## src/rtl/counter_dn_ld.sv

```systemverilog
// ============================================================================
// counter_dn_ld : loadable down-counter with borrow-out, optional auto-reload
//                 and an IDLE/COUNT state machine reporting busy and done.
// Revision 1.0  : initial release
// ============================================================================
`default_nettype none

module counter_dn_ld #(
  parameter int WIDTH  = 6,
  parameter int RELOAD = 0
) (
  input  logic             clk,
  input  logic             rst,
  input  logic [WIDTH-1:0] par_in_i,
  input  logic             ld_i,
  input  logic             cnt_en_i,
  output logic [WIDTH-1:0] par_out_o,
  output logic             bo_o,
  output logic             busy_o,
  output logic             done_o
);

  typedef enum logic [0:0] {
    S_IDLE  = 1'b0,
    S_COUNT = 1'b1
  } state_t;

  state_t           state_q, state_d;
  logic [WIDTH-1:0] cnt_q, cnt_d;
  logic [WIDTH-1:0] reload_q, reload_d;
  logic             done_q, done_d;

  always_ff @(posedge clk or posedge rst) begin
    if (rst) begin
      state_q  <= S_IDLE;
      cnt_q    <= '0;
      reload_q <= '0;
      done_q   <= 1'b0;
    end else begin
      state_q  <= state_d;
      cnt_q    <= cnt_d;
      reload_q <= reload_d;
      done_q   <= done_d;
    end
  end

  // A load always wins over a decrement in the same cycle, in either state.
  always_comb begin
    state_d  = state_q;
    cnt_d    = cnt_q;
    reload_d = reload_q;
    done_d   = 1'b0;
    if (ld_i) begin
      cnt_d    = par_in_i;
      reload_d = par_in_i;
      state_d  = S_COUNT;
    end else if (state_q == S_COUNT && cnt_en_i) begin
      if (cnt_q != '0) begin
        cnt_d = cnt_q - WIDTH'(1);
      end else begin
        done_d = 1'b1;
        if (RELOAD != 0) begin
          cnt_d = reload_q;
        end else begin
          state_d = S_IDLE;
        end
      end
    end
  end

  assign par_out_o = cnt_q;
  assign busy_o    = (state_q == S_COUNT);
  assign bo_o      = (state_q == S_COUNT) && (cnt_q == '0);
  assign done_o    = done_q;

endmodule

`default_nettype wire
```

## config.mk

```make
export PLATFORM = asap7
export DESIGN_NAME = counter_dn_ld
export DESIGN_NICKNAME = d
export VERILOG_FILES = /design/src/rtl/counter_dn_ld.sv
export SDC_FILE = /design/constraint.sdc
export NUM_CORES = 1
export LEC_CHECK = 0
export BUFFER_PORTS_ARGS = -buffer_cell BUFx4_ASAP7_75t_R
export CORE_AREA = 1 1 5.1 5.3
export CORNER = TC
export DETAILED_ROUTE_END_ITERATION = 6
export DIE_AREA = 0 0 6.1 6.3
export PLACE_DENSITY = 0.8
export SYNTH_ARGS = -nofsm -noshare
export SYNTH_HDL_FRONTEND = slang
export SYNTH_SLANG_ARGS = --single-unit
export TNS_END_PERCENT = 50
```

## constraint.sdc

```tcl
# times in ps, capacitances in fF
create_clock -name clk -period 260 [get_ports clk]
set_input_delay 26 -clock clk [delete_from_list [all_inputs] [get_ports clk]]
set_output_delay 26 -clock clk [all_outputs]
set_load 2 [all_outputs]
```

# Yosys cells after proc, flatten, opt, wreduce, memory -nomap -nowiden
# Cells that the tools add are included.
[totals]
input_bits = 10
wordCells = 22
reg_bits = 8
output_inout_bits = 9
[classes]
n_eq_ne = 1
n_mux = 9
n_addsub = 1
reduce_logical = 8
[op_table]
columns = ["op", "count"]
rows = [
  ["$mux W6", 3],
  ["$logic_not A6 Y1", 1],
  ["$mux W1", 6],
  ["$reduce_bool A6 Y1", 1],
  ["$sub A6 B1 Y6 const B", 1],
  ["$reduce_and A2 Y1", 2],
  ["$reduce_bool A2 Y1", 2],
  ["$logic_and A1 B1 Y1", 2],
  ["$ne A2 B2 Y1 const B", 1],
]

# Logic depth before layout (Yosys ltp)
# Gate-level depths: netlist of the first run.
[depth]
word_depth = 4
ltp_mapped = 5
mapped_depth_nobuf = 4

# Worst setup path before layout of the first run
# No wires, ideal clock.
[synth_path]
kind = "register -> register"
start = "reg state_q (netlist: busy_o)"
end = "reg cnt_q[1] (netlist: par_out_o[1])"
synth_period_minus_slack_ps = 214.9
stages_incl_launch_ff = 5
setup_ps = 18.8
arrival_ps = 196.1
slack_ps = 45.1
path_buffers = 0
t_required_ps = 241.2
path_cell_list = "DFFASRHQNx1 > INVx2 > AND4x1 > AO221x1 > OA21x2"
[synth_via]
elab_chain_len = 3
[synth_lines]
columns = ["element", "line", "text"]
rows = [
  ["start, declared", "28", "state_t state_q, state_d;"],
  ["start signal, assigned", "40", "state_q <= state_d;"],
  ["$logic_and A1 B1 Y1", "57", "end else if (state_q == S_COUNT && cnt_en_i) begin"],
  ["$reduce_bool A2 Y1 (no source line)", "-", ""],
  ["$reduce_and A2 Y1 (no source line)", "-", ""],
  ["end signal, assigned", "41", "cnt_q <= cnt_d;"],
  ["end, declared", "29", "logic [WIDTH-1:0] cnt_q, cnt_d;"],
]
# No other way between the ends.
# A chain may end at the register's enable or synchronous reset.

# Worst setup path in the final report of the first run
[layout_path]
start = "reg cnt_q[4] (netlist: par_out_o[4])"
end = "out bo_o"
[layout_via]
elab_chain_len = 2
[layout_lines]
columns = ["element", "line", "text"]
rows = [
  ["$logic_not A6 Y1", "73", "assign bo_o = (state_q == S_COUNT) && (cnt_q == '0);"],
  ["$logic_and A1 B1 Y1", "73", ""],
  ["end, declared", "18", "output logic bo_o,"],
]
# No other way between the ends.

==> impl_metrics.tcl, run 1 <==
set metrics [dict create \
    outcome "complete, no violations" \
    cap_violations 0 \
    start_kind "flop" \
    initial_core_util 0.426 \
    final_cells 110 \
    cts_sinks 8 \
    routedWlPerCell_um 1.25 \
    crit_required_ps 234 \
    slew_headroom 0.781 \
    grt_start_max_net_pins 10 \
    final_common_cell "BUFx4" \
    drcViolationCount 0 \
    multi_input_area_um2 3.22 \
    cts_buffers 3 \
    drive_gt1_frac 0.438 \
    drtPass1Iterations 1 \
    whs_ps 8.07 \
    ctsResizeCount 0 \
    final.min_clock_period_ps 249 \
    synthTopCellsByArea "DFFASRHQNx1, INVx1, AND4x1, OA21x2, NAND3x2" \
    tns_ps 0 \
    yosysTopAreaCell "DFFASRHQNx1" \
    post-route-period-util 0.959 \
    cp_max_fo 7 \
    syn2layout_area_growth_pct 47.6 \
    regArea_um2 3.03 \
    synth_warnings 1 \
    syn_area_per_cell_um2 0.137 \
    netlist.area_leader.share 0.434 \
    rsz0062_at_grt "false" \
    reg2reg_from "busy_o" \
    ant_nets 0 \
    r2r-end "par_out_o[1]" \
    fin_skew_ps 1.88 \
    cts_setup_buffers 0 \
    drv_slew 0 \
    fillers 95 \
    grt_pass1_wl_um 230 \
    grt_usage 0.0478 \
    cts_root_buf "BUFx2" \
    core_area_um2 16.4 \
    std_cell_rows 15 \
    clk-insertion-delay-late_ps 38 \
    hold_viol 0 \
    finalNetCount 92 \
    power_density_nw_per_um2 8660 \
    vdd_ir_drop_max_mv 2.68 \
    overflow 0 \
    clkTransAtPathRegs_ps 16 \
    finalPower_mw 0.0893 \
    dp_cells 105 \
    drt-initial-drc-count 0 \
    port_buffers 18 \
    max_freq_mhz 4010 \
    dp_hpwl_um 110 \
    setup_violations 0 \
    clock_path_buffers 2 \
    end_kind "output port" \
    crit_arrival_ps 223 \
    first_global_vias 575 \
    postCtsHoldBufs 0 \
    hold_class "in2async" \
    antennaDiodeCount 0 \
    final_cell_mix "BUFx4, INVx1, DFFASRHQNx1, TIEHIx1, AND4x1" \
    r2r_setup_slack_ps 38 \
    synthesis.area_um2 6.98 \
    syn-instance-count 51 \
    routabilityCongestion 0.466 \
    synth_cell_type_count 22 \
    tightest_slew_ps 70.2 \
    h-tree-depth 1 \
    critical_path_class "reg2out" \
    pin_count 19 \
    die_x_um 6.10 \
    vias 596 \
    die_h_um 6.30 \
    dieArea_um2 38.4 \
    routed_wl_um 138 \
    p_leak_nw 7.46 \
    synth-seq-cells 8 \
    yosysSeqAreaShare 0.434 \
    rr_worst_depth 4 \
    cts_tree "done" \
    via_per_inst 5.42 \
]
-- cells in the mapped netlist --
cell         count
INVx1           11
DFFASRHQNx1      8
AND4x1           4
OA21x2           3
AND3x1           2
AND4x2           2
AO21x1           2
INVx2            2
NOR2x1           2
OA22x2           2
OAI21x1          2
AO221x1          1
AO221x2          1
AO32x1           1
AOI21x1          1
BUFx3            1
NAND2x1          1
NAND3x2          1
OA211x2          1
OR3x1            1
OR4x1            1
TIEHIx1          1
-- registers in the layout, summed over array words and instances (netlist names) --
signal and cells:
par_out_o 6, busy_o 1, done_o 1
-- area by class of cell --
cell class / count / share of cell area
Tap cell: 30 / 0.0849
Clock buffer: 3 / 0.0212
Sequential cell: 8 / 0.294
Multi-Input combinational cell: 28 / 0.313
Inverter: 13 / 0.0580
Tie cell: 8 / 0.0339
Timing Repair Buffer: 20 / 0.195
-- metal layers --
metal  global-route usage  wire length, µm  vias to the layer above
M7                      0                0                        -
M6                      0                0                        0
M5                 0.0316                9                        0
M4                 0.0264               14                       15
M3                 0.0797               60                       45
M2                  0.102               54                      307
M1                      -                -                      229
-- how the worst max path moves through the flow --
stage	start	endpoint	cells after the start
finish	par_out_o[4]	bo_o	4
global route	par_out_o[4]	bo_o	4
CTS	par_out_o[2]	bo_o	4
detailed placement	par_out_o[2]	done_o	4
global placement	par_out_o[2]	done_o	4
floorplan	busy_o	par_out_o[1]	4
-- through the flow --
step	setup WS, ps	utilization	instance area, µm²
6_report	10.8	0.628	10.3
5_1_grt	3.27	0.628	10.3
4_1_cts	5.22	0.618	10.1
3_5_place_dp	37.5	0.604	9.91
3_3_place_gp	36.3	0.604	9.91
2_1_floorplan	45.1	-	7.29
-- report_power, final --
group	total [mW]	leakage, nW	internal, mW	switching, mW
clock	0.0246	0.205	0.0118	0.0128
sequential	0.0374	1.44	0.0328	0.00466
combinational	0.0273	5.81	0.0155	0.0117
total	0.0893	7.46	0.0601	0.0292
-- cell families (layout without fill, tap and decap cells) --
kind of cell	count (synthesis)	count (layout)	synth area share
compound gates	14	14	0.238
other cells	1	8	0.00626
flops	8	8	0.434
buf+inv	14	36	0.0981
simple gates	14	14	0.223
-- critical path, stage by stage, from the launching register on --
cell and delay, ps:
DFFASRHQNx1 74, AND4x2 50, NAND3x2 19, NOR2x1 14, BUFx4 27
Power figures use the tool's default switching activity.
==> run 2, diff against run 1 <==
--- a/config.mk
+++ b/config.mk
@@ -5,9 +5,10 @@
 export SDC_FILE = /design/constraint.sdc
 export NUM_CORES = 1
 export LEC_CHECK = 0
-export BUFFER_PORTS_ARGS = -buffer_cell BUFx4_ASAP7_75t_R
+export BUFFER_PORTS_ARGS = -buffer_cell BUFx2_ASAP7_75t_R
 export CORE_AREA = 1 1 5.1 5.3
 export CORNER = TC
+export CTS_CLUSTER_SIZE = 28
 export DETAILED_ROUTE_END_ITERATION = 6
 export DIE_AREA = 0 0 6.1 6.3
 export PLACE_DENSITY = 0.8
==> run 2 against run 1 <==
  * Sequential power up 2%
  * Core utilization down 3.8 points
  * Hold slack better by 2.7 ps
  * First-iteration DRC count is 20 higher
  * Setup slack worse by 3.9 ps
  * Maximum frequency shrank 1.5%
  * Cell area is 6.1% lower
  * Die area stayed put
  * Total power shrank 6.1%
  * Critical path depth did not move
==> impl_metrics.tcl, run 2 (same netlist as run 1, synthesis figures left out) <==
set metrics [dict create \
    outcome "complete, no violations" \
    syn2layout_area_growth_pct 38.6 \
    routabilityCongestion 0.461 \
    drcViolationCount 0 \
    start_kind "flop" \
    cap_violations 0 \
    grt_usage 0.0509 \
    drive_gt1_frac 0.430 \
    core_area_um2 16.4 \
    grt_pass1_wl_um 242 \
    drt-initial-drc-count 20 \
    final_common_cell "BUFx2" \
    slew_headroom 0.788 \
    clk-insertion-delay-late_ps 38 \
    dieArea_um2 38.4 \
    routedWlPerCell_um 1.32 \
    final_cell_mix "BUFx2, INVx1, DFFASRHQNx1, TIEHIx1, AND4x1" \
    h-tree-depth 1 \
    hold_class "in2reg" \
    final.min_clock_period_ps 253 \
    ant_nets 0 \
    tightest_slew_ps 67.9 \
    cts_setup_buffers 0 \
    rsz0062_at_grt "false" \
    routed_wl_um 144 \
    std_cell_rows 15 \
    dp_hpwl_um 117 \
    initial_core_util 0.426 \
    critical_path_class "reg2out" \
    cts_tree "done" \
    die_x_um 6.10 \
    end_kind "output port" \
    setup_violations 0 \
    antennaDiodeCount 0 \
    tns_ps 0 \
    first_global_vias 574 \
    via_per_inst 5.36 \
    finalNetCount 91 \
    overflow 0 \
    vdd_ir_drop_max_mv 2.61 \
    pin_count 19 \
    max_freq_mhz 3950 \
    finalPower_mw 0.0839 \
    drtPass1Iterations 3 \
    power_density_nw_per_um2 8660 \
    clkTransAtPathRegs_ps 15 \
    post-route-period-util 0.974 \
    cp_max_fo 7 \
    fin_skew_ps 2.27 \
    crit_arrival_ps 227 \
    dp_cells 105 \
    cts_sinks 8 \
    clock_path_buffers 2 \
    p_leak_nw 6.24 \
    hold_viol 0 \
    crit_required_ps 234 \
    drv_slew 0 \
    whs_ps 10.8 \
    cts_buffers 3 \
    final_cells 109 \
    grt_start_max_net_pins 10 \
    vias 584 \
    largest_register_ffs 6 \
    die_h_um 6.30 \
    cts_root_buf "BUFx2" \
    final_util 0.590 \
    port_buffers 18 \
]
run 2: changes by cell type in the layout (fill, tap and decap cells not counted):
cell / change
BUFx4: -18
BUFx3: -2
BUFx2: +19
run 2: where the power goes:
part           internal (mW)  switching [mW]
clock                 0.0118          0.0118
combinational         0.0111          0.0111
sequential            0.0328         0.00525
run 2: timing repair:
action	in CTS	in global routing
endpoints found under the hold margin	1	0
hold buffers	1	0
gates resized for setup	0	0
run 2: final cells by class:
cell class | instances | area [µm²]
Tie cell | 8 | 0.350
Tap cell | 30 | 0.875
Clock buffer | 3 | 0.219
Multi-Input combinational cell | 28 | 3.22
Sequential cell | 8 | 3.03
Fill cell | 97 | 6.72
Inverter | 13 | 0.598
Timing Repair Buffer | 19 | 1.39
run 2: per-layer routing:
| metal | routed length, µm | global-route usage | part of all wire | up-vias |
|---|---|---|---|---|
| M7 | 0 | 0 | 0 | - |
| M6 | 0 | 0 | 0 | 0 |
| M5 | 7 | 0.0261 | 0.049 | 0 |
| M4 | 16 | 0.0321 | 0.11 | 14 |
| M3 | 73 | 0.0952 | 0.51 | 45 |
| M2 | 47 | 0.0989 | 0.33 | 299 |
| M1 | - | - | - | 226 |
run 2: critical path, cell delays in order, from the launching register on:
cell,delay (ps)
DFFASRHQNx1,80
AND4x2,53
NAND3x2,19
NOR2x1,14
BUFx2,23
run 2: worst paths after layout:
path,startpoint,endpoint,slack [ps],cells past startpoint
max in group asynchronous,rst,busy_o,224,3
setup / recovery,par_out_o[2],bo_o,7,4
hold / removal,par_in_i[5],par_out_o[5],11,2
setup reg to reg,par_out_o[2],done_o,31,4
min in group asynchronous,rst,par_out_o[5],17,3
hold reg to reg,par_out_o[5],par_out_o[5],76,2
run 2: through the flow:
stage                     instance area, µm²  setup WS (ps)
after detailed placement                9.39           33.1
after global placement                  9.39           36.0
after floorplan                         7.29           45.1
final                                   9.68           6.88
after CTS                               9.68           7.62
after global routing                    9.68           1.54
